This design was run with modified .lib files in place of the original ASAP7 PDK's. Gate delays, capacitances and power were changed (see the excerpt below), so these are not the results of the original ASAP7. The PDK's .lef, .gds and wire RC files are unchanged.

**src/rtl/spi_mem_pkg.sv**
```systemverilog
// Shared types, opcodes and bit counts for the SPI memory controller.
// Optional fast-read support is selected with SPI_FAST_READ_EN.
package spi_mem_pkg;

  localparam int ADDR_W = 24;

`ifdef SPI_FAST_READ_EN
  typedef enum logic [2:0] {
    ST_IDLE,
    ST_CMD,
    ST_ADDR,
    ST_DUMMY,
    ST_DATA,
    ST_DONE
  } state_t;
`else
  typedef enum logic [2:0] {
    ST_IDLE,
    ST_CMD,
    ST_ADDR,
    ST_DATA,
    ST_DONE
  } state_t;
`endif

  localparam logic [7:0] OP_READ      = 8'h03;
  localparam logic [7:0] OP_FAST_READ = 8'h0B;
  localparam logic [7:0] OP_WRITE     = 8'h02;

  localparam logic [1:0] SZ_BYTE = 2'd0;
  localparam logic [1:0] SZ_HALF = 2'd1;
  localparam logic [1:0] SZ_WORD = 2'd2;

  localparam logic [5:0] CMD_BITS   = 6'd8;
  localparam logic [5:0] ADDR_BITS  = 6'd24;
  localparam logic [5:0] DUMMY_BITS = 6'd8;

  function automatic logic [31:0] bswap32(input logic [31:0] d);
    return {d[7:0], d[15:8], d[23:16], d[31:24]};
  endfunction

  function automatic logic [5:0] data_bits(input logic [1:0] size);
    case (size)
      SZ_BYTE: return 6'd8;
      SZ_HALF: return 6'd16;
      default: return 6'd32;
    endcase
  endfunction

  // Serial capture holds the first byte highest; flip it back to little-endian.
  function automatic logic [31:0] assemble_rdata(input logic [31:0] rx, input logic [1:0] size);
    case (size)
      SZ_BYTE: return {24'h0, rx[7:0]};
      SZ_HALF: return {16'h0, rx[7:0], rx[15:8]};
      default: return bswap32(rx);
    endcase
  endfunction

endpackage

```
**src/rtl/spi_mem_ctrl_if.sv**
```systemverilog
// Request/response bus between the core memory port and spi_mem_ctrl.
interface spi_mem_ctrl_if;
  logic                          req_valid;
  logic                          req_ready;
  logic                          req_write;
  logic                          req_sel;
  logic [1:0]                    req_size;
  logic [spi_mem_pkg::ADDR_W-1:0] req_addr;
  logic [31:0]                   req_wdata;
  logic                          resp_valid;
  logic [31:0]                   resp_rdata;
  logic                          resp_err;

  modport master (
    output req_valid, req_write, req_sel, req_size, req_addr, req_wdata,
    input  req_ready, resp_valid, resp_rdata, resp_err
  );

  modport slave (
    input  req_valid, req_write, req_sel, req_size, req_addr, req_wdata,
    output req_ready, resp_valid, resp_rdata, resp_err
  );
endinterface

```
**src/rtl/spi_shift_engine.sv**
```systemverilog
// Bit-slot engine: two-phase SCLK generation, MOSI shifting (MSB first) and MISO capture.
module spi_shift_engine (
  input  logic        clk,
  input  logic        rst,
  input  logic        i_load,
  input  logic [31:0] i_data,
  input  logic [5:0]  i_nbits,
  input  logic        i_miso,
  output logic        o_sclk,
  output logic        o_mosi,
  output logic        o_done,
  output logic [31:0] o_rx_next
);

  logic        r_active;
  logic        r_phase;
  logic        r_sclk;
  logic        r_mosi;
  logic [4:0]  r_cnt;
  logic [31:0] r_shift;
  logic [31:0] r_rx;
  logic [31:0] w_rx_next;

  assign w_rx_next = {r_rx[30:0], i_miso};
  assign o_rx_next = w_rx_next;
  assign o_done    = r_active && r_phase && (r_cnt == 5'd0);
  assign o_sclk    = r_sclk;
  assign o_mosi    = r_mosi;

  // A load on the final phase-1 edge starts the next segment with no gap slot.
  always_ff @(posedge clk) begin
    if (rst) begin
      r_active <= 1'b0;
      r_phase  <= 1'b0;
      r_sclk   <= 1'b0;
      r_mosi   <= 1'b0;
      r_cnt    <= '0;
      r_shift  <= '0;
      r_rx     <= '0;
    end else begin
      if (r_active && r_phase) r_rx <= w_rx_next;
      if (i_load) begin
        r_active <= 1'b1;
        r_phase  <= 1'b0;
        r_sclk   <= 1'b0;
        r_mosi   <= i_data[31];
        r_shift  <= {i_data[30:0], 1'b0};
        r_cnt    <= 5'(i_nbits - 6'd1);
      end else if (r_active) begin
        if (!r_phase) begin
          r_phase <= 1'b1;
          r_sclk  <= 1'b1;
        end else begin
          r_phase <= 1'b0;
          r_sclk  <= 1'b0;
          if (r_cnt == 5'd0) begin
            r_active <= 1'b0;
            r_mosi   <= 1'b0;
          end else begin
            r_cnt   <= r_cnt - 5'd1;
            r_mosi  <= r_shift[31];
            r_shift <= {r_shift[30:0], 1'b0};
          end
        end
      end
    end
  end

endmodule

```
**src/rtl/spi_mem_ctrl.sv**
```systemverilog
// SPI mode-0 memory controller: flash on cs0_n, RAM on cs1_n, SCLK at clk/2.
// Define SPI_FAST_READ_EN for 0x0B reads with an 8-bit dummy phase.
module spi_mem_ctrl
  import spi_mem_pkg::*;
(
  input  logic           clk,
  input  logic           rst,
  spi_mem_ctrl_if.slave  bus,
  input  logic           i_spi_miso,
  output logic           o_spi_sclk,
  output logic           o_spi_mosi,
  output logic           o_spi_cs0_n,
  output logic           o_spi_cs1_n
);

`ifdef SPI_FAST_READ_EN
  localparam logic [7:0] READ_OPCODE = OP_FAST_READ;
`else
  localparam logic [7:0] READ_OPCODE = OP_READ;
`endif

  state_t              r_state;
  logic                r_write;
  logic                r_sel;
  logic [1:0]          r_size;
  logic [ADDR_W-1:0]   r_addr;
  logic [31:0]         r_wdata;
  logic [31:0]         r_rdata;
  logic                r_err;
  logic                r_cs0_n;
  logic                r_cs1_n;

  state_t              w_next;
  logic                w_load;
  logic [31:0]         w_ld_data;
  logic [5:0]          w_ld_bits;
  logic                w_done;
  logic [31:0]         w_rx_next;
  logic                w_accept;
  logic                w_reject;
  logic                w_sel;
  logic                w_spi_next;
  logic [31:0]         w_data_word;
  logic [5:0]          w_data_bits;

  assign w_accept    = (r_state == ST_IDLE) && bus.req_valid;
  assign w_reject    = w_accept && bus.req_write && !bus.req_sel;
  assign w_sel       = w_accept ? bus.req_sel : r_sel;
  assign w_spi_next  = (w_next != ST_IDLE) && (w_next != ST_DONE);
  assign w_data_word = r_write ? bswap32(r_wdata) : 32'h0;
  assign w_data_bits = data_bits(r_size);

  spi_shift_engine u_engine (
    .clk       (clk),
    .rst       (rst),
    .i_load    (w_load),
    .i_data    (w_ld_data),
    .i_nbits   (w_ld_bits),
    .i_miso    (i_spi_miso),
    .o_sclk    (o_spi_sclk),
    .o_mosi    (o_spi_mosi),
    .o_done    (w_done),
    .o_rx_next (w_rx_next)
  );

  always_ff @(posedge clk) begin
    if (rst) r_state <= ST_IDLE;
    else     r_state <= w_next;
  end

  // Each segment's engine load is issued on the edge that leaves the previous state.
  always_comb begin
    w_next    = r_state;
    w_load    = 1'b0;
    w_ld_data = '0;
    w_ld_bits = '0;
    case (r_state)
      ST_IDLE: begin
        if (w_reject) begin
          w_next = ST_DONE;
        end else if (w_accept) begin
          w_next    = ST_CMD;
          w_load    = 1'b1;
          w_ld_data = {(bus.req_write ? OP_WRITE : READ_OPCODE), 24'h0};
          w_ld_bits = CMD_BITS;
        end
      end
      ST_CMD: begin
        if (w_done) begin
          w_next    = ST_ADDR;
          w_load    = 1'b1;
          w_ld_data = {r_addr, 8'h00};
          w_ld_bits = ADDR_BITS;
        end
      end
      ST_ADDR: begin
        if (w_done) begin
`ifdef SPI_FAST_READ_EN
          if (!r_write) begin
            w_next    = ST_DUMMY;
            w_load    = 1'b1;
            w_ld_data = '0;
            w_ld_bits = DUMMY_BITS;
          end else
`endif
          begin
            w_next    = ST_DATA;
            w_load    = 1'b1;
            w_ld_data = w_data_word;
            w_ld_bits = w_data_bits;
          end
        end
      end
`ifdef SPI_FAST_READ_EN
      ST_DUMMY: begin
        if (w_done) begin
          w_next    = ST_DATA;
          w_load    = 1'b1;
          w_ld_data = w_data_word;
          w_ld_bits = w_data_bits;
        end
      end
`endif
      ST_DATA: begin
        if (w_done) w_next = ST_DONE;
      end
      ST_DONE: w_next = ST_IDLE;
      default: w_next = ST_IDLE;
    endcase
  end

  always_ff @(posedge clk) begin
    if (rst) begin
      r_write <= 1'b0;
      r_sel   <= 1'b0;
      r_size  <= '0;
      r_addr  <= '0;
      r_wdata <= '0;
      r_rdata <= '0;
      r_err   <= 1'b0;
      r_cs0_n <= 1'b1;
      r_cs1_n <= 1'b1;
    end else begin
      r_cs0_n <= !(w_spi_next && !w_sel);
      r_cs1_n <= !(w_spi_next && w_sel);
      if (w_accept) begin
        r_write <= bus.req_write;
        r_sel   <= bus.req_sel;
        r_size  <= bus.req_size;
        r_addr  <= bus.req_addr;
        r_wdata <= bus.req_wdata;
        r_rdata <= '0;
        r_err   <= w_reject;
      end else if ((r_state == ST_DATA) && w_done && !r_write) begin
        r_rdata <= assemble_rdata(w_rx_next, r_size);
      end
    end
  end

  assign bus.req_ready  = (r_state == ST_IDLE);
  assign bus.resp_valid = (r_state == ST_DONE);
  assign bus.resp_rdata = r_rdata;
  assign bus.resp_err   = r_err;
  assign o_spi_cs0_n    = r_cs0_n;
  assign o_spi_cs1_n    = r_cs1_n;

endmodule

```
**src/flat_wrapper.sv**
```systemverilog
// flat-port wrapper written by rule: the top's interface ports become plain ports
module spi_mem_ctrl_flat import spi_mem_pkg::*;
  (clk, rst, i_spi_miso, o_spi_sclk, o_spi_mosi, o_spi_cs0_n, o_spi_cs1_n, bus_req_valid, bus_req_write, bus_req_sel, bus_req_size, bus_req_addr, bus_req_wdata, bus_req_ready, bus_resp_valid, bus_resp_rdata, bus_resp_err);
  spi_mem_ctrl_if bus_i ();
  input  logic clk;
  input  logic rst;
  input  logic i_spi_miso;
  output logic o_spi_sclk;
  output logic o_spi_mosi;
  output logic o_spi_cs0_n;
  output logic o_spi_cs1_n;
  input wire logic [$bits(bus_i.req_valid)-1:0] bus_req_valid;
  input wire logic [$bits(bus_i.req_write)-1:0] bus_req_write;
  input wire logic [$bits(bus_i.req_sel)-1:0] bus_req_sel;
  input wire logic [$bits(bus_i.req_size)-1:0] bus_req_size;
  input wire logic [$bits(bus_i.req_addr)-1:0] bus_req_addr;
  input wire logic [$bits(bus_i.req_wdata)-1:0] bus_req_wdata;
  output wire logic [$bits(bus_i.req_ready)-1:0] bus_req_ready;
  output wire logic [$bits(bus_i.resp_valid)-1:0] bus_resp_valid;
  output wire logic [$bits(bus_i.resp_rdata)-1:0] bus_resp_rdata;
  output wire logic [$bits(bus_i.resp_err)-1:0] bus_resp_err;
  assign bus_i.req_valid = bus_req_valid;
  assign bus_i.req_write = bus_req_write;
  assign bus_i.req_sel = bus_req_sel;
  assign bus_i.req_size = bus_req_size;
  assign bus_i.req_addr = bus_req_addr;
  assign bus_i.req_wdata = bus_req_wdata;
  assign bus_req_ready = bus_i.req_ready;
  assign bus_resp_valid = bus_i.resp_valid;
  assign bus_resp_rdata = bus_i.resp_rdata;
  assign bus_resp_err = bus_i.resp_err;
  spi_mem_ctrl u_core (.clk(clk), .rst(rst), .bus(bus_i), .i_spi_miso(i_spi_miso), .o_spi_sclk(o_spi_sclk), .o_spi_mosi(o_spi_mosi), .o_spi_cs0_n(o_spi_cs0_n), .o_spi_cs1_n(o_spi_cs1_n));
endmodule
```
**config.mk**
```make
export PLATFORM = asap7
export DESIGN_NAME = spi_mem_ctrl_flat
export DESIGN_NICKNAME = d
export VERILOG_FILES = /design/src/rtl/spi_mem_pkg.sv /design/src/rtl/spi_mem_ctrl_if.sv /design/src/rtl/spi_shift_engine.sv /design/src/rtl/spi_mem_ctrl.sv /design/src/flat_wrapper.sv
export SDC_FILE = /design/constraint.sdc
export NUM_CORES = 1
export LEC_CHECK = 0
export BC_NLDM_LIB_FILES = /design/modified/asap7sc7p5t_AO_RVT_FF_nldm_211120.lib /design/modified/asap7sc7p5t_INVBUF_RVT_FF_nldm_220122.lib /design/modified/asap7sc7p5t_OA_RVT_FF_nldm_211120.lib /design/modified/asap7sc7p5t_SIMPLE_RVT_FF_nldm_211120.lib /design/modified/asap7sc7p5t_SEQ_RVT_FF_nldm_220123.lib
export BUFFER_PORTS_ARGS = -buffer_cell BUFx4_ASAP7_75t_R
export CAP_MARGIN = 30
export CORE_MARGIN = 1
export CORE_UTILIZATION = 45
export CORNER = BC
export CTS_CLUSTER_DIAMETER = 8
export DETAILED_ROUTE_END_ITERATION = 12
export MAX_ROUTING_LAYER = M5
export PLACE_DENSITY = 0.7
export SETUP_SLACK_MARGIN = 15.0
export SLEW_MARGIN = 40
export SYNTH_ARGS = -nofsm -noshare
export SYNTH_HDL_FRONTEND = slang
export SYNTH_SLANG_ARGS = --single-unit
```
**constraint.sdc**
```tcl
# times in ps, capacitances in fF
create_clock -name clk -period 740 [get_ports clk]
set_input_delay 74 -clock clk [delete_from_list [all_inputs] [get_ports clk]]
set_output_delay 74 -clock clk [all_outputs]
set_load 1 [all_outputs]
```
**asap7_excerpts/config.mk**
```make
# Excerpt of asap7/config.mk
# A value set with ?= is a default, which the design's own settings replace.
export DONT_USE_CELLS          = *x1p*_ASAP7* *xp*_ASAP7*
export DONT_USE_CELLS          += SDF* ICG*
export MIN_ROUTING_LAYER       ?= M2
export MIN_CLK_ROUTING_LAYER   ?= M4
export MAX_ROUTING_LAYER       ?= M7
```
**asap7_excerpts/tech.lef**
```lef
# Excerpt of asap7/lef/asap7_tech_1x_201209.lef
LAYER M2
  TYPE ROUTING ;
  DIRECTION HORIZONTAL ;
  WIDTH 0.018 ;
  PITCH 0.045 0.036 ;
END M2
LAYER M3
  TYPE ROUTING ;
  DIRECTION VERTICAL ;
  PITCH 0.036 ;
  WIDTH 0.018 ;
END M3
LAYER M4
  TYPE ROUTING ;
  DIRECTION HORIZONTAL ;
  PITCH 0.048 ;
  WIDTH 0.024 ;
END M4
LAYER M5
  TYPE ROUTING ;
  DIRECTION VERTICAL ;
  PITCH 0.048 ;
  WIDTH 0.024 ;
END M5
LAYER M6
  TYPE ROUTING ;
  DIRECTION HORIZONTAL ;
  PITCH 0.064 ;
  WIDTH 0.032 ;
END M6
LAYER M7
  TYPE ROUTING ;
  DIRECTION VERTICAL ;
  PITCH 0.064 ;
  WIDTH 0.032 ;
  TYPE ROUTING ;
  DIRECTION VERTICAL ;
END M7
# Excerpt of asap7/lef/asap7sc7p5t_28_R_1x_220121a.lef
SITE asap7sc7p5t
  CLASS CORE ;
  SIZE 0.054 BY 0.270 ;
END asap7sc7p5t
```
**asap7_excerpts/setRC.tcl**
```tcl
# Excerpt of asap7/setRC.tcl
# kohm/um and fF/um, for estimates until the routed wires are extracted.
set_layer_rc -layer M2 -resistance 4.62311E-02 -capacitance 1.84542E-01
set_layer_rc -layer M3 -resistance 3.63251E-02 -capacitance 1.53955E-01
set_layer_rc -layer M4 -resistance 2.03083E-02 -capacitance 1.89434E-01
set_layer_rc -layer M5 -resistance 1.93005E-02 -capacitance 1.71593E-01
set_layer_rc -layer M6 -resistance 1.18619E-02 -capacitance 1.76146E-01
set_layer_rc -layer M7 -resistance 1.25311E-02 -capacitance 1.47030E-01
set_wire_rc -signal -resistance 3.23151E-02 -capacitance 1.73323E-01
set_wire_rc -clock -resistance 5.13971E-02 -capacitance 1.44549E-01
```
**asap7_excerpts/modified/cells.lib**
```liberty
/* Modified .lib (not the original ASAP7 values) */
/* An excerpt, not the whole library; the values are the modified ones that the flow read. It holds,
   for a selection of cell families, the type with the most instances after synthesis of run 1. Some
   cells of the worst setup path after layout of run 1 are included. Delay tables are given for some
   arcs of that path, cut to the rows and columns near its slews and loads. Of an arc's conditions,
   only those that set its delay on the path are kept. The other tables are samples, cut to their
   first index points. Units and nominal conditions, the same in each file, are given once.
   Everything else is left out. */
/* /design/modified/asap7sc7p5t_AO_RVT_FF_nldm_211120.lib (modified) */
library (asap7sc7p5t_AO_RVT_FF_nldm_211120) {
  delay_model : table_lookup;
  capacitive_load_unit (1,ff);
  leakage_power_unit : "1pW";
  time_unit : "1ps";
  voltage_unit : "1V";
  input_threshold_pct_fall : 50;
  input_threshold_pct_rise : 50;
  nom_voltage : 0.77;
  output_threshold_pct_fall : 50;
  output_threshold_pct_rise : 50;
  slew_lower_threshold_pct_fall : 10;
  slew_lower_threshold_pct_rise : 10;
  slew_upper_threshold_pct_fall : 90;
  slew_upper_threshold_pct_rise : 90;
  lu_table_template (delay_template_7x7_x1) {
    variable_1 : input_net_transition;
    variable_2 : total_output_net_capacitance;
  }
  cell (AOI21x1_ASAP7_75t_R) {
    area : 0.11664;
    leakage_power () {
      value : 80.7926;
    }
    pin (Y) {
      direction : output;
      function : "(!A1 * !B) + (!A2 * !B)";
      timing () {
        related_pin : "A1";
        timing_sense : negative_unate;
        timing_type : combinational;
        cell_rise (delay_template_7x7_x1) {
          index_1 ("5, 10, 20");
          index_2 ("0.36, 0.72, 1.44");
          values ( \
            "8.59412, 10.0863, 12.9294", \
            "9.94802, 11.6069, 14.4992", \
            "11.8004, 13.7105, 17.1206" \
          );
        }
      }
    }
    pin (A1) {
      direction : input;
      capacitance : 1.45055;
      rise_capacitance : 1.43124;
      fall_capacitance : 1.45055;
    }
    pin (A2) {
      direction : input;
      capacitance : 1.27503;
      rise_capacitance : 1.27394;
      fall_capacitance : 1.27503;
    }
    pin (B) {
      direction : input;
      capacitance : 1.4527;
      rise_capacitance : 1.4527;
      fall_capacitance : 1.44978;
    }
  }
}
/* /design/modified/asap7sc7p5t_INVBUF_RVT_FF_nldm_220122.lib (modified) */
library (asap7sc7p5t_INVBUF_RVT_FF_nldm_211120) {
  lu_table_template (delay_template_7x7_x1) {
    variable_1 : input_net_transition;
    variable_2 : total_output_net_capacitance;
  }
  cell (BUFx2_ASAP7_75t_R) {
    area : 0.0729;
    leakage_power () {
      value : 171.348;
    }
    pin (Y) {
      direction : output;
      function : "A";
      timing () {
        related_pin : "A";
        timing_sense : positive_unate;
        timing_type : combinational;
        cell_rise (delay_template_7x7_x1) {
          index_1 ("5, 10");
          index_2 ("1.44, 2.88");
          values ( \
            "13.0897, 15.4487", \
            "14.6625, 17.0155" \
          );
        }
      }
    }
    pin (A) {
      direction : input;
      capacitance : 0.461634;
      rise_capacitance : 0.461634;
      fall_capacitance : 0.461365;
    }
  }
  cell (INVx1_ASAP7_75t_R) {
    area : 0.04374;
    leakage_power () {
      value : 61.6446;
    }
    pin (Y) {
      direction : output;
      function : "!A";
      timing () {
        related_pin : "A";
        timing_sense : negative_unate;
        timing_type : combinational;
        cell_rise (delay_template_7x7_x1) {
          index_1 ("5, 10, 20");
          index_2 ("0.72, 1.44");
          values ( \
            "8.2369, 11.3689", \
            "10.5809, 14.0359", \
            "13.8981, 18.4874" \
          );
        }
      }
    }
    pin (A) {
      direction : input;
      capacitance : 0.587996;
      rise_capacitance : 0.587963;
      fall_capacitance : 0.587996;
    }
  }
}
/* /design/modified/asap7sc7p5t_OA_RVT_FF_nldm_211120.lib (modified) */
library (asap7sc7p5t_OA_RVT_FF_nldm_211120) {
  lu_table_template (delay_template_7x7_x1) {
    variable_1 : input_net_transition;
    variable_2 : total_output_net_capacitance;
  }
  power_lut_template (power_template_7x7_x1) {
    variable_1 : input_transition_time;
    variable_2 : total_output_net_capacitance;
  }
  cell (OA211x2_ASAP7_75t_R) {
    area : 0.11664;
    leakage_power () {
      value : 209.852;
    }
    pin (Y) {
      direction : output;
      function : "(A1 * B * C) + (A2 * B * C)";
      timing () {
        related_pin : "B";
        timing_sense : positive_unate;
        timing_type : combinational;
        when : "(A1 * !A2 * C)";
        cell_rise (delay_template_7x7_x1) {
          index_1 ("20, 40, 80");
          index_2 ("1.44, 2.88, 5.76");
          values ( \
            "20.1316, 22.6314, 26.7855", \
            "23.038, 25.5591, 29.768", \
            "27.1206, 29.7258, 33.9836" \
          );
        }
      }
      internal_power () {
        related_pin : "C";
        when : "(!A1 * A2 * B)";
        rise_power (power_template_7x7_x1) {
          index_1 ("5, 10");
          index_2 ("1.44, 2.88");
          values ( \
            "0.278152, 0.285423", \
            "0.275572, 0.282598" \
          );
        }
      }
    }
    pin (A1) {
      direction : input;
      capacitance : 0.497873;
      rise_capacitance : 0.493708;
      fall_capacitance : 0.497873;
    }
    pin (A2) {
      direction : input;
      capacitance : 0.524785;
      rise_capacitance : 0.524462;
      fall_capacitance : 0.524785;
    }
    pin (B) {
      direction : input;
      capacitance : 0.402056;
      rise_capacitance : 0.402056;
      fall_capacitance : 0.395868;
    }
    pin (C) {
      direction : input;
      capacitance : 0.41148;
      rise_capacitance : 0.41148;
      fall_capacitance : 0.404011;
    }
  }
}
/* /design/modified/asap7sc7p5t_SIMPLE_RVT_FF_nldm_211120.lib (modified) */
library (asap7sc7p5t_SIMPLE_RVT_FF_nldm_250407) {
  lu_table_template (delay_template_7x7) {
    variable_1 : input_net_transition;
    variable_2 : total_output_net_capacitance;
  }
  power_lut_template (power_template_7x7) {
    variable_1 : input_transition_time;
    variable_2 : total_output_net_capacitance;
  }
  cell (AND2x2_ASAP7_75t_R) {
    area : 0.08748;
    cell_leakage_power : 88.6478;
    leakage_power () {
      value : 88.6478;
    }
    pin (Y) {
      direction : output;
      function : "(A * B)";
      timing () {
        related_pin : "A";
        timing_sense : positive_unate;
        timing_type : combinational;
        cell_rise (delay_template_7x7) {
          index_1 ("5, 10");
          index_2 ("1.44, 2.88, 5.76");
          values ( \
            "21.9897, 25.755, 32.2501", \
            "23.4574, 27.2191, 33.7058" \
          );
        }
      }
    }
    pin (A) {
      direction : input;
      capacitance : 0.435456;
      rise_capacitance : 0.435456;
      fall_capacitance : 0.426762;
    }
    pin (B) {
      direction : input;
      capacitance : 0.444298;
      rise_capacitance : 0.443627;
      fall_capacitance : 0.444298;
    }
  }
  cell (NAND2x1_ASAP7_75t_R) {
    area : 0.08748;
    cell_leakage_power : 156.269;
    leakage_power () {
      value : 156.269;
    }
    pin (Y) {
      direction : output;
      function : "(!A) + (!B)";
      timing () {
        related_pin : "A";
        timing_sense : negative_unate;
        timing_type : combinational;
        cell_rise (delay_template_7x7) {
          index_1 ("80, 160");
          index_2 ("0.72, 1.44, 2.88");
          values ( \
            "28.9627, 34.134, 43.0811", \
            "40.8645, 47.7277, 59.5068" \
          );
        }
      }
      internal_power () {
        related_pin : "B";
        rise_power (power_template_7x7) {
          index_1 ("5, 10, 20");
          index_2 ("0.72, 1.44, 2.88");
          values ( \
            "0.279711, 0.305815, 0.329699", \
            "0.255113, 0.277761, 0.304103", \
            "0.246417, 0.259966, 0.278142" \
          );
        }
      }
    }
    pin (A) {
      direction : input;
      capacitance : 0.863184;
      rise_capacitance : 0.863184;
      fall_capacitance : 0.836248;
    }
    pin (B) {
      direction : input;
      capacitance : 0.86444;
      rise_capacitance : 0.863152;
      fall_capacitance : 0.86444;
    }
  }
  cell (NOR2x1_ASAP7_75t_R) {
    area : 0.08748;
    cell_leakage_power : 63.3046;
    leakage_power () {
      value : 63.3046;
    }
    pin (Y) {
      direction : output;
      function : "(!A * !B)";
      timing () {
        related_pin : "A";
        timing_sense : negative_unate;
        timing_type : combinational;
        cell_fall (delay_template_7x7) {
          index_1 ("80, 160");
          index_2 ("5.76, 11.52, 23.04");
          values ( \
            "45.4162, 64.8662, 96.6685", \
            "59.6393, 85.2222, 124.922" \
          );
        }
      }
    }
    pin (A) {
      direction : input;
      capacitance : 1.02407;
      rise_capacitance : 0.989585;
      fall_capacitance : 1.02407;
    }
    pin (B) {
      direction : input;
      capacitance : 1.03794;
      rise_capacitance : 1.03794;
      fall_capacitance : 1.0361;
    }
  }
  cell (OR3x1_ASAP7_75t_R) {
    area : 0.08748;
    cell_leakage_power : 153.622;
    leakage_power () {
      value : 153.622;
    }
    pin (Y) {
      direction : output;
      function : "(A) + (B) + (C)";
    }
    pin (A) {
      direction : input;
      capacitance : 0.777897;
      rise_capacitance : 0.777897;
      fall_capacitance : 0.776436;
    }
    pin (B) {
      direction : input;
      capacitance : 0.729693;
      rise_capacitance : 0.715737;
      fall_capacitance : 0.729693;
    }
    pin (C) {
      direction : input;
      capacitance : 0.769059;
      rise_capacitance : 0.753464;
      fall_capacitance : 0.769059;
    }
  }
  cell (OR3x2_ASAP7_75t_R) {
    area : 0.10206;
    pin (Y) {
      direction : output;
      function : "(A) + (B) + (C)";
      timing () {
        related_pin : "C";
        timing_sense : positive_unate;
        timing_type : combinational;
        cell_fall (delay_template_7x7) {
          index_1 ("40, 80, 160, 320");
          index_2 ("11.52, 23.04, 46.08");
          values ( \
            "58.0554, 76.0713, 110.46", \
            "64.397, 82.6764, 117.182", \
            "74.7966, 93.2948, 127.96", \
            "92.5575, 111.506, 146.434" \
          );
        }
      }
    }
    pin (A) {
      direction : input;
      capacitance : 0.778939;
      rise_capacitance : 0.778939;
      fall_capacitance : 0.777708;
    }
    pin (B) {
      direction : input;
      capacitance : 0.729629;
      rise_capacitance : 0.715537;
      fall_capacitance : 0.729629;
    }
    pin (C) {
      direction : input;
      capacitance : 0.765656;
      rise_capacitance : 0.750138;
      fall_capacitance : 0.765656;
    }
  }
  cell (XNOR2x2_ASAP7_75t_R) {
    area : 0.16038;
    cell_leakage_power : 291.75;
    leakage_power () {
      value : 291.75;
    }
    pin (Y) {
      direction : output;
      function : "(A * B) + (!A * !B)";
      timing () {
        related_pin : "A";
        timing_sense : non_unate;
        timing_type : combinational;
        cell_rise (delay_template_7x7) {
          index_1 ("5, 10");
          index_2 ("1.44, 2.88");
          values ( \
            "23.8456, 26.4531", \
            "25.1743, 27.788" \
          );
        }
      }
    }
    pin (A) {
      direction : input;
      capacitance : 1.03895;
      rise_capacitance : 1.0328;
      fall_capacitance : 1.03895;
    }
    pin (B) {
      direction : input;
      capacitance : 0.973766;
      rise_capacitance : 0.973766;
      fall_capacitance : 0.881488;
    }
  }
}
/* /design/modified/asap7sc7p5t_SEQ_RVT_FF_nldm_220123.lib (modified) */
library (asap7sc7p5t_SEQ_RVT_FF_nldm_220123) {
  lu_table_template (delay_template_7x7) {
    variable_1 : input_net_transition;
    variable_2 : total_output_net_capacitance;
  }
  power_lut_template (passive_power_template_7x1) {
    variable_1 : input_transition_time;
  }
  cell (DFFHQNx1_ASAP7_75t_R) {
    area : 0.2916;
    leakage_power () {
      value : 324.001;
    }
    pin (QN) {
      direction : output;
      function : "IQN";
      timing () {
        related_pin : "CLK";
        timing_sense : non_unate;
        timing_type : rising_edge;
        cell_rise (delay_template_7x7) {
          index_1 ("5, 10, 20");
          index_2 ("2.88, 5.76");
          values ( \
            "54.4421, 66.1114", \
            "56.4124, 68.1079", \
            "59.7385, 71.4097" \
          );
        }
      }
    }
    pin (CLK) {
      direction : input;
      capacitance : 0.574211;
      rise_capacitance : 0.569194;
      fall_capacitance : 0.574211;
      internal_power () {
        when : "(!D * !QN)";
        fall_power (passive_power_template_7x1) {
          index_1 ("5, 10");
          values ( \
            "0.715339, 0.709565" \
          );
        }
      }
    }
    pin (D) {
      direction : input;
      capacitance : 0.683485;
      rise_capacitance : 0.683485;
      fall_capacitance : 0.681182;
    }
    ff (IQN,IQNN) {
      clocked_on : "CLK";
      next_state : "!D";
    }
  }
}
```
The following results are with the modified .lib, not the original.
# Cells and area after synthesis of run 1, for the excerpt's cell types
# synth_cell_usage
lib_cell	n	area_um2
DFFHQNx1	168	48.989
OA211x2	135	15.746
NAND2x1	122	10.673
INVx1	89	3.893
BUFx2	61	4.447
OR3x1	32	2.799
NOR2x1	29	2.537
AND2x2	20	1.750
XNOR2x2	4	0.642
AOI21x1	4	0.467
other types (28)	137	17.700
total	801	109.642

# Slew, load and delay along the final worst setup path of run 1
# Loads are pin plus wire capacitance. Wire resistance can move a delay away from a plain table lookup.
# layout_path_start
path_kind	reg2reg
launch_clock_arrival_ps	59.2
# layout_path_arcs
lib_cell	pins	edge_in_out	input_wire_delay_ps	in_slew_ps	fanout	output_load_fF	cell_delay_ps	out_arrival_ps
DFFHQNx1	CLK to QN	rise to rise	0.0	12.9	4	3.55	60.0	119.2
OR2x2	A to Y	rise to rise	0.2	38.6	28	22.46	62.1	181.5
NOR2x1	A to Y	rise to fall	2.1	96.5	14	9.95	62.2	245.8
OR3x2	C to Y	fall to fall	1.7	87.0	40	32.51	90.1	337.6
NAND2x1	A to Y	fall to rise	15.5	130.4	1	0.55	35.0	388.1
OA211x2	B to Y	rise to rise	0.0	34.8	1	0.72	21.0	409.1
# layout_capture
arrival_ps	409.2
required_time_ps	788.2
slack_ps	379.1

The following results are with the modified .lib, not the original.
==> metrics.md, run 1 <==
| Metric | Value |
|---|---|
| Clk slew on worst S/H paths | 14 ps |
| Fillers | 1199 |
| # Post-CTS Setup Buffers | 0 |
| Final Setup Violations | 0 |
| Worst reg2reg path endpoint | u_core.u_engine.r_shift[10]$_SDFFE_PP0P_ |
| Final Hold Fails | 0 |
| Deepest clock path buffer count | 2 |
| Critical path type | register to register |
| TNS Setup | 0 ps |
| RSZ-0062 raised after global routing | no |
| M4 wire length | 155 um |
| Power per cell area | 6010 nW/um^2 |
| Syn Inst Count | 801 |
| Ys Warns | 1 |
| CTS H-tree depth | 4 |
| Ratio of cells with drive above 1 in the final layout | 0.453 |
| Register area | 49.0 sq um |
| Reg2Reg Launch Point | u_core.u_engine.o_sclk$_SDFFE_PP0P_ |
| PostCTS Resize Cnt | 0 |
| Post-synth top area share | 0.447 |
| Avg Cell Area, Syn | 0.137 sq um |
| First-pass GRT wire length | 3160 um |
| Clock skew | 4.30 ps |
| Initial DRC count | 209 |
| Outcome | finished clean |
| Slew margin rel. | 0.451 |
| Final Util | 0.517 |
| Area delta synth->final | 12.8% |
| DR DRC count | 0 |
| Period utilization | 0.488 |
| TritonCTS clock tree | done |
| Max Clock Freq | 2770 MHz |
| Syn nets | 865 |
| CP startpoint kind | register |
| Worst-margin pin slew | 176 ps |
| Pin count of the biggest net entering global routing | 122 |
| Worst Setup Slack, final | 379 ps |
| I/O Buffers | 102 |
| Worst-Skew Late Latency | 61 ps |
| Worst Path Max Fanout | 40 |
| All-layer global routing usage | 0.103 |
| Dominant cells by area after synthesis | DFFHQNx1 (45%), OA211x2 (14%), NAND2x1 (9.7%) |
| Peak supply drop | 2200 uV |
| Final ANT Viol Nets | 0 |
| Leak | 161 nW |
| CP Capture Type | register |
| Die height | 17.6 um |
| ANT cells | 0 |
| Sink Count | 168 |
| Yosys reg bits | 168 |
| Global placer's final weighted congestion | 0.588 |
| R2R depth | 5 |
| Wire per inst | 2.01 um |
| Count of cell types in the netlist | 38 |
| Vias in the first global route | 6339 |
| Detailed Route WL | 1970 um |
| Root buffer cell | BUFx4 |
| # IOs | 103 |
| Hold path start | bus_req_write |
| Multi-input logic area | 50.7 sq um |
| Tmin final | 361 ps |
| CP Data Required Time | 788 ps |
| Die Span X | 17.6 um |
| Post-DP HPWL | 1280 um |
| WL M2 | 853 um |
| Routed M3 length | 904 um |
| Worst hold path endpoint | u_core.r_write$_SDFFE_PP0P_ |
| Largest area contributor in the netlist | DFFHQNx1 |
| Post-place setup slack | 381 ps |
| Cell row count | 57 |
| Hold Crit Class | input pin to register |
| Nets | 919 |
| Sequential share of the synthesized area | 0.447 |
| Vias per inst | 7.20 |
| Post-Syn Area | 110 sq um |
| Die area | 310 sq um |
| Drt first pass iters | 4 |
| GRT overflow | 0 |
| Hold path depth | 2 |
| CTS buffer count | 17 |
| Post-CTS Hold Buffers | 0 |
| Initial Util | 0.458 |
| DR vias | 7058 |
| Worst EP arrival | 409 ps |
| Core area | 239 sq um |
| Maxcap violations | 0 |
| Pins Over Slew Limit | 0 |
| Setup slack, reg-to-reg | 379 ps |
## report_power, final
group / internal (W) / total [W] / leakage, nW / switching [W]
clock: 0.000109 / 0.000249 / 8.05 / 0.000140
combinational: 0.0000623 / 0.000113 / 94.3 / 0.0000502
sequential: 0.000365 / 0.000382 / 58.7 / 0.0000163
total: 0.000537 / 0.000744 / 161 / 0.000207
## flip-flops by register name, summed over array words and instances, names as in the netlist
register                  cells
u_core.bus.resp_err           1
u_core.bus.resp_rdata        32
u_core.o_spi_cs0_n            1
u_core.o_spi_cs1_n            1
u_core.r_addr                24
u_core.r_sel                  1
u_core.r_size                 2
u_core.r_state                3
u_core.r_wdata               32
u_core.r_write                1
u_core.u_engine.o_mosi        1
u_core.u_engine.o_sclk        1
u_core.u_engine.r_active      1
u_core.u_engine.r_cnt         5
u_core.u_engine.r_rx         31
u_core.u_engine.r_shift      31
## critical path, cell delays in order (launching register included)
cell	delay, ps
DFFHQNx1	60
OR2x2	62
NOR2x1	62
OR3x2	90
NAND2x1	35
OA211x2	21
## worst max-delay path by stage
stage | startpoint | end | slack [ps] | cells past startpoint
final | u_core.u_engine.o_sclk$_SDFFE_PP0P_ | u_core.u_engine.r_shift[10]$_SDFFE_PP0P_ | 379 | 5
after global routing | u_core.u_engine.o_sclk$_SDFFE_PP0P_ | u_core.u_engine.r_shift[14]$_SDFFE_PP0P_ | 362 | 5
after CTS | u_core.u_engine.o_sclk$_SDFFE_PP0P_ | u_core.u_engine.r_shift[31]$_SDFFE_PP0P_ | 380 | 5
after detailed placement | u_core.u_engine.o_sclk$_SDFFE_PP0P_ | u_core.u_engine.r_shift[18]$_SDFFE_PP0P_ | 381 | 5
after global placement | u_core.u_engine.o_sclk$_SDFFE_PP0P_ | u_core.u_engine.r_shift[16]$_SDFFE_PP0P_ | 331 | 5
after floorplan | u_core.u_engine.r_cnt[0]$_SDFFE_PP0P_ | u_core.bus.resp_rdata[18]$_SDFFE_PP0P_ | 464 | 7
## synthesized netlist by cell type
cell type,instances
INVx2,1
NOR2x1,29
OA222x2,22
AND5x1,1
BUFx4f,2
AOI21x1,4
AO32x1,2
AND3x1,8
OR4x1,1
NOR2x2,13
AND4x1,1
OR5x2,1
OR4x2,2
AO221x1,2
BUFx6f,7
OR2x4,1
AND2x4,1
OAI22x1,11
OR2x2,11
OR2x6,1
OA31x2,1
AOI211x1,1
AO21x1,4
OR3x1,32
OA211x2,135
NAND2x2,1
AND5x2,1
AND2x2,20
INVx1,89
OA33x2,8
NAND2x1,122
BUFx3,4
XOR2x2,1
AND4x2,1
BUFx2,61
XNOR2x2,4
DFFHQNx1,168
OA21x2,27
## stage by stage
step	power (W)	instances	instance area, sq um	hold slack, ps
after floorplan	0.000486	801	110	49.1
after global placement	0.000505	947	118	49.9
after detailed placement	0.000504	947	118	50.9
after CTS	0.000748	977	123	30.4
after global routing	0.000764	980	124	26.9
final	0.000744	980	124	31.2
## area by class of cell
type	instances	area share
clock buffers	17	0.0272
clock inverters	13	0.0127
inverters	90	0.0321
multi-input cells	469	0.410
flip-flops and latches	168	0.396
well taps	114	0.0269
repair buffers	109	0.0952
## routing by layer
layer | share of wire | up-vias | track usage
M7 | 0 | - | -
M6 | 0 | 0 | -
M5 | 0.030 | 0 | 0.0254
M4 | 0.079 | 57 | 0.0247
M3 | 0.46 | 303 | 0.141
M2 | 0.43 | 3820 | 0.199
M1 | - | 2878 | -
## kinds of logic (layout without fill, tap and decap cells)
kind of cell,count (synthesis),count (layout),share of synthesized area
AOI/OAI and AO/OA,217,217,0.245
xor gates and xnor gates,5,5,0.00731
buffers and inverters,164,229,0.0912
DFF,168,168,0.447
and+or+nand+nor,247,247,0.210
## layout by cell type, fill, tap and decap left out, types with 2 or more instances in the layout
cell type  Yosys  final
AND2x2        20     20
AND3x1         8      8
AO21x1         4      4
AO221x1        2      2
AO32x1         2      2
AOI21x1        4      4
BUFx10         0     16
BUFx16f        0      3
BUFx3          4      3
BUFx4          0    103
DFFHQNx1     168    168
INVx1         89     90
INVx2          1      2
INVx4          0      3
INVx5          0      5
NAND2x1      122    121
NAND2x2        1      2
NOR2x1        29     29
NOR2x2        13     13
OA211x2      135    135
OA21x2        27     27
OA222x2       22     22
OA33x2         8      8
OAI22x1       11     11
OR2x2         11     11
OR3x1         32     31
OR4x2          2      2
XNOR2x2        4      4
Power figures use the tool's default switching activity.
==> inputs of run 2 (changes only) <==
Settings changed: PLACE_DENSITY 0.7 to 0.72.
Clock period 740 ps to 290 ps, I/O delays scaled along.
The following results are with the modified .lib, not the original.
==> run 2 against run 1 <==
  * Combinational power grew to 2.9 times the previous value
  * Clock-buffer cell count stayed put
  * Critical endpoint is now u_core.bus.resp_rdata[29]$_SDFFE_PP0P_
  * Via count is 9.9% higher
  * Critical path depth is 2 higher
  * Hold slack worse by 27 ps
  * Largest cell class unchanged
  * Die area stayed put
  * Wire length is 5.7% higher
  * Fmax is 31% higher
==> metrics.md, run 2 (synthesis gave the netlist of run 1 again) <==
| Metric | Value |
|---|---|
| Outcome | finished clean (unchanged) |
| Vias in the first global route | 7181 (was 6339) |
| Worst EP arrival | 321 ps (was 409 ps) |
| Wire per inst | 1.85 um (was 2.01 um) |
| DR vias | 7756 (was 7058) |
| Post-place setup slack | 6.33 ps (was 381 ps) |
| Hold Crit Class | input pin to register (unchanged) |
| CP Data Required Time | 335 ps (was 788 ps) |
| I/O Buffers | 102 (unchanged) |
| Critical path type | register to register (unchanged) |
| Maxcap violations | 0 (unchanged) |
| CP Cell Sequence | AND5x2 -> NAND2x2 -> OR5x2 -> BUFx10 -> OR3x1 -> OA21x2 -> NOR2x2 (was OR2x2 -> NOR2x1 -> OR3x2 -> NAND2x1 -> OA211x2) |
| Power per cell area | 14600 nW/um^2 (was 6010 nW/um^2) |
| Slew margin rel. | 0.666 (was 0.451) |
| Deepest clock path buffer count | 2 (unchanged) |
| Commonest cells after routing, fill and taps aside | DFFHQNx1 (168), OA211x2 (135), NAND2x1 (121), BUFx2 (121), BUFx4 (103) (was DFFHQNx1 (168), OA211x2 (135), NAND2x1 (121)) |
| CP Capture Type | register (unchanged) |
| Tmin final | 277 ps (was 361 ps) |
| Placed Instances | 971 (was 947) |
| Ratio of cells with drive above 1 in the final layout | 0.532 (was 0.453) |
| Vias per inst | 6.88 (was 7.20) |
| Core area | 239 sq um (unchanged) |
| Pins Over Slew Limit | 0 (unchanged) |
| CP peak stage delay | 53 ps (was 90 ps) |
| Global placer's final weighted congestion | 0.584 (was 0.588) |
| Leak | 177 nW (was 161 nW) |
| TritonCTS clock tree | done (unchanged) |
| Peak supply drop | 4330 uV (was 2200 uV) |
| DR DRC count | 0 (unchanged) |
| Detailed Route WL | 2090 um (was 1970 um) |
| Initial Util | 0.458 (unchanged) |
| Pin count of the biggest net entering global routing | 61 (was 122) |
| Worst Path Max Fanout | 33 (was 40) |
| Area delta synth->final | 24.0% (was 12.8%) |
| Final ANT Viol Nets | 0 (unchanged) |
| Final Setup Violations | 0 (unchanged) |
| Post-DP HPWL | 1350 um (was 1280 um) |
| Final Hold Fails | 0 (unchanged) |
| TNS Setup | 0 ps (unchanged) |
| Post-route insts no fill | 1127 (was 980) |
| Clk slew on worst S/H paths | 15 ps (was 14 ps) |
| Cell row count | 57 (unchanged) |
| Max stage delay cell, worst path | DFFHQNx1 (was OR3x2) |
| Sink Count | 168 (unchanged) |
| Drt first pass iters | 4 (unchanged) |
| Die Span X | 17.6 um (unchanged) |
| # IOs | 103 (unchanged) |
| Worst-margin pin slew | 107 ps (was 176 ps) |
| All-layer global routing usage | 0.108 (was 0.103) |
| Worst-Skew Late Latency | 63 ps (was 61 ps) |
| CP startpoint kind | register (unchanged) |
| CTS buffer count | 17 (unchanged) |
| CTS H-tree depth | 4 (unchanged) |
| Initial DRC count | 180 (was 209) |
| Clock skew | 6.57 ps (was 4.30 ps) |
| ANT cells | 0 (unchanged) |
| Commonest non-fill, non-tap cell in the layout | DFFHQNx1 (unchanged) |
| First-pass GRT wire length | 3380 um (was 3160 um) |
| GRT overflow | 0 (unchanged) |
| Root buffer cell | BUFx4 (unchanged) |
| Max Clock Freq | 3620 MHz (was 2770 MHz) |
| Die area | 310 sq um (unchanged) |
| RSZ-0062 raised after global routing | no (unchanged) |
| Nets | 1064 (was 919) |
| Die height | 17.6 um (unchanged) |
| Period utilization | 0.954 (was 0.488) |
| Worst Setup Slack, final | 13.5 ps (was 379 ps) |
[run 2: path summary, 6_finish.rpt]
kind | cells past startpoint | end | slack (ps) | startpoint
max | 7 | u_core.bus.resp_rdata[29]$_SDFFE_PP0P_ | 13 | u_core.u_engine.r_cnt[1]$_SDFFE_PP0P_
min | 3 | u_core.u_engine.r_rx[0]$_SDFFE_PP0P_ | 4 | i_spi_miso
max reg2reg | 7 | u_core.bus.resp_rdata[29]$_SDFFE_PP0P_ | 13 | u_core.u_engine.r_cnt[1]$_SDFFE_PP0P_
min reg2reg | 2 | u_core.u_engine.r_shift[8]$_SDFFE_PP0P_ | 51 | u_core.r_wdata[31]$_SDFFE_PP0P_
[run 2: cell type report]
cell class	count	area, sq um
fillers	1150	103
multi-input cells	469	50.7
flip-flops and latches	168	49.0
repair buffers	254	22.2
inverters	90	3.97
clock inverters	15	3.41
clock buffers	17	3.37
well taps	114	3.32
[run 2: per-layer routing]
metal | GRT usage | wire length [um] | vias up
M7 | - | 0 | -
M6 | - | 0 | 0
M4 | 0.0277 | 153 | 57
M2 | 0.197 | 871 | 4161
M1 | - | - | 3170
M5 | 0.0225 | 61 | 0
M3 | 0.161 | 999 | 368
[run 2: report_power, final]
| part | internal (W) | switching, W | leakage (nW) |
|---|---|---|---|
| clock network | 0.000300 | 0.000399 | 9.03 |
| logic | 0.000181 | 0.000143 | 109 |
| registers | 0.000931 | 0.0000369 | 58.7 |
[run 2: through the flow]
step                hold slack [ps]  area, sq um  utilization  power [W]
global route                  0.802          136        0.568    0.00204
CTS                          0.0693          136        0.567    0.00200
finish                         3.88          136        0.568    0.00199
detailed placement             50.5          120        0.502    0.00129
floorplan                      30.3          110            -    0.00124
global placement               49.8          120        0.502    0.00129
[run 2: what timing repair did]
| item | CTS | global route |
|---|---|---|
| pin swaps | 2 | 2 |
| hold buffers | 118 | 3 |
| resized for setup | 0 | 1 |
| setup buffers | 3 | 0 |
| gates cloned | 0 | 0 |
| endpoints found under the setup margin | 30 | 16 |
| hold endpoints to repair | 71 | 3 |
[run 2: critical path, delay by kind of cell, from the launching register on]
family / cells / cell delay [ps]
DFF: 1 / 53
AOI/OAI and AO/OA: 1 / 14
and+or+nand+nor: 5 / 157
buffers and inverters: 1 / 22
==> inputs of run 3 (changes only) <==
Settings changed: PLACE_DENSITY 0.72 to 0.7.
Clock period 290 ps to 340 ps, I/O delays scaled along.
The following results are with the modified .lib, not the original.
==> run 3 against run 2 <==
  * Final area down 2.4%
  * Clock-buffer cell count stayed put
  * Final cell count shrank 3.2%
  * Sequential power is 14% lower
  * Clock skew increased by 0.25 ps
  * Wire length rose by 3.0%
  * Setup slack better by 23 ps
  * First-iteration DRC count rose by 18%
  * Critical path type unchanged
  * Highest routed layer unchanged
==> metrics.md, run 3 (synthesis gave the netlist of run 1 again) <==
| Metric | Value |
|---|---|
| Worst reg2reg path endpoint | u_core.bus.resp_rdata[17]$_SDFFE_PP0P_ (was u_core.bus.resp_rdata[29]$_SDFFE_PP0P_) |
| Final Setup Violations | 0 (unchanged) |
| DR DRC count | 0 (unchanged) |
| CTS buffer count | 17 (unchanged) |
| R2R depth | 7 (unchanged) |
| Worst-Skew Late Latency | 63 ps (about the same) |
| TNS Setup | 0 ps (unchanged) |
| Reg2Reg Launch Point | u_core.u_engine.r_cnt[0]$_SDFFE_PP0P_ (was u_core.u_engine.r_cnt[1]$_SDFFE_PP0P_) |
| Core area | 239 sq um (unchanged) |
| Maxcap violations | 0 (unchanged) |
| Setup slack, reg-to-reg | 36 ps (was 13 ps) |
| Fillers | 1137 (was 1150) |
| Cell row count | 57 (unchanged) |
| Final Hold Fails | 0 (unchanged) |
| M2 Track Usage GR | 0.205 (was 0.197) |
| Worst Path Max Fanout | 33 (unchanged) |
| Fin Hold WS | 1.95 ps (was 3.88 ps) |
| Multi-input logic area | 50.7 sq um (unchanged) |
| ANT cells | 0 (unchanged) |
| Power per cell area | 12800 nW/um^2 (was 14600 nW/um^2) |
| Drt first pass iters | 4 (unchanged) |
| Wire per inst | 1.97 um (was 1.85 um) |
| Global placer's final weighted congestion | 0.587 (was 0.584) |
| Post-CTS Hold Buffers | 60 (was 118) |
| Slew margin rel. | 0.645 (was 0.666) |
| Register area | 49.0 sq um (unchanged) |
| CP Capture Type | register (unchanged) |
| M3 Resource Use GR | 0.158 (was 0.161) |
| Clk slew on worst S/H paths | 15 ps (about the same) |
| Vias per inst | 7.01 (was 6.88) |
| CP peak stage delay | 61 ps (was 53 ps) |
| Hold path start | bus_req_wdata[24] (was i_spi_miso) |
| Leak | 172 nW (was 177 nW) |
| Most used routing layer | M2 (unchanged) |
| TritonCTS clock tree | done (unchanged) |
| GRT overflow | 0 (unchanged) |
| Area delta synth->final | 21.1% (was 24.0%) |
| Commonest non-fill, non-tap cell in the layout | DFFHQNx1 (unchanged) |
| Pins Over Slew Limit | 0 (unchanged) |
| Worst hold path endpoint | u_core.r_wdata[24]$_SDFFE_PP0P_ (was u_core.u_engine.r_rx[0]$_SDFFE_PP0P_) |
| Max stage delay cell, worst path | DFFHQNx1 (unchanged) |
| Post-DP HPWL | 1340 um (was 1350 um) |
| Vias in the first global route | 6959 (was 7181) |
| M4 usage | 0.0254 (was 0.0277) |
| Final ANT Viol Nets | 0 (unchanged) |
| Bufs and invs on worst path | 1 (unchanged) |
| CTS H-tree depth | 4 (unchanged) |
| Ratio of cells with drive above 1 in the final layout | 0.515 (was 0.532) |
| Delay-heaviest family, CP | simple AND/OR/NAND/NOR gates (unchanged) |
| Sink Count | 168 (unchanged) |
| Critical path type | register to register (unchanged) |
| Worst-margin pin slew | 114 ps (was 107 ps) |
| First-pass GRT wire length | 3380 um (about the same) |
| Root buffer cell | BUFx4 (unchanged) |
| Initial DRC count | 213 (was 180) |
| CP startpoint kind | register (unchanged) |
| Period utilization | 0.893 (was 0.954) |
| Deepest clock path buffer count | 2 (unchanged) |
| PostCTS Resize Cnt | 0 (unchanged) |
| I/O Buffers | 102 (unchanged) |
| CP Data Required Time | 384 ps (was 335 ps) |
| Hold Crit Class | input pin to register (unchanged) |
| Nets | 1028 (was 1064) |
| Die height | 17.6 um (unchanged) |
| # Post-CTS Setup Buffers | 0 (was 3) |
| # IOs | 103 (unchanged) |
| Die area | 310 sq um (unchanged) |
| Worst EP arrival | 348 ps (was 321 ps) |
| Max Clock Freq | 3290 MHz (was 3620 MHz) |
| All-layer global routing usage | 0.109 (was 0.108) |
| Initial Util | 0.458 (unchanged) |
| Tmin final | 304 ps (was 277 ps) |
| RSZ-0062 raised after global routing | no (unchanged) |
| DR vias | 7650 (was 7756) |
| Peak supply drop | 3770 uV (was 4330 uV) |
| Outcome | finished clean (unchanged) |
| Pin count of the biggest net entering global routing | 94 (was 61) |
| CP Cell Sequence | AND5x2 -> NAND2x2 -> OR5x2 -> BUFx3 -> OR3x1 -> OA21x2 -> NOR2x1 (was AND5x2 -> NAND2x2 -> OR5x2 -> BUFx10 -> OR3x1 -> OA21x2 -> NOR2x2) |
| Hold path depth | 3 (unchanged) |
| Commonest cells after routing, fill and taps aside | DFFHQNx1 (168), OA211x2 (135), NAND2x1 (121) (was DFFHQNx1 (168), OA211x2 (135), NAND2x1 (121), BUFx2 (121), BUFx4 (103)) |
| Detailed Route WL | 2150 um (was 2090 um) |
| Die Span X | 17.6 um (unchanged) |
| Clock skew | 6.82 ps (was 6.57 ps) |
==> run 3: cell types whose count changed in the layout (fill, tap and decap cells not counted), sizes merged <==
cell	previous run	this run
BUF	271	235
INV	96	98
CKINVDC	9	7
==> run 3: worst min-delay path, cell delays in order <==
cell and delay, ps:
BUFx2 10, BUFx4 17, OA211x2 18
==> run 3: worst max path at each step <==
stage,from,slack (ps),depth (start not counted),end
3_3_place_gp,u_core.u_engine.r_cnt[0]$_SDFFE_PP0P_,43,7,u_core.bus.resp_rdata[23]$_SDFFE_PP0P_
4_1_cts,u_core.u_engine.r_cnt[0]$_SDFFE_PP0P_,42,7,u_core.bus.resp_rdata[16]$_SDFFE_PP0P_
6_report,u_core.u_engine.r_cnt[0]$_SDFFE_PP0P_,36,7,u_core.bus.resp_rdata[17]$_SDFFE_PP0P_
5_1_grt,u_core.u_engine.r_cnt[0]$_SDFFE_PP0P_,28,7,u_core.bus.resp_rdata[24]$_SDFFE_PP0P_
3_5_place_dp,u_core.u_engine.r_cnt[0]$_SDFFE_PP0P_,41,7,u_core.bus.resp_rdata[26]$_SDFFE_PP0P_
2_1_floorplan,u_core.u_engine.r_cnt[0]$_SDFFE_PP0P_,64,7,u_core.bus.resp_rdata[18]$_SDFFE_PP0P_
==> run 3: cell type report <==
cell class                      count  share of cell area
Tap cell                          114              0.0250
Sequential cell                   168               0.369
Clock inverter                     15              0.0228
Inverter                           90              0.0299
Multi-Input combinational cell    469               0.382
Clock buffer                       17              0.0254
Timing Repair Buffer              218               0.146
==> run 3: through the flow <==
stage                     worst slack (ps)  instance area, sq um  instances  utilization  power (W)
after floorplan                       63.8                   110        801            -    0.00106
after global placement                43.1                   119        960        0.498    0.00109
after detailed placement              40.8                   119        960        0.498    0.00110
after CTS                             42.3                   130       1052        0.543    0.00169
after global routing                  27.7                   133       1091        0.555    0.00173
final                                 36.3                   133       1091        0.555    0.00169
==> run 3: layer usage <==
metal  part of all wire  routed length, um  up-vias
M2                 0.43                914     4165
M1                    -                  -     3098
M4                0.075                161       52
M3                 0.47               1010      335
M6                    0                  0        0
M7                    0                  0        -
M5                0.028                 60        0
==> run 3: report_power, final <==
group          switching (W)  leakage [nW]  internal (W)
clock network       0.000345          9.07      0.000256
registers          0.0000337          58.7      0.000794
logic               0.000118           104      0.000147
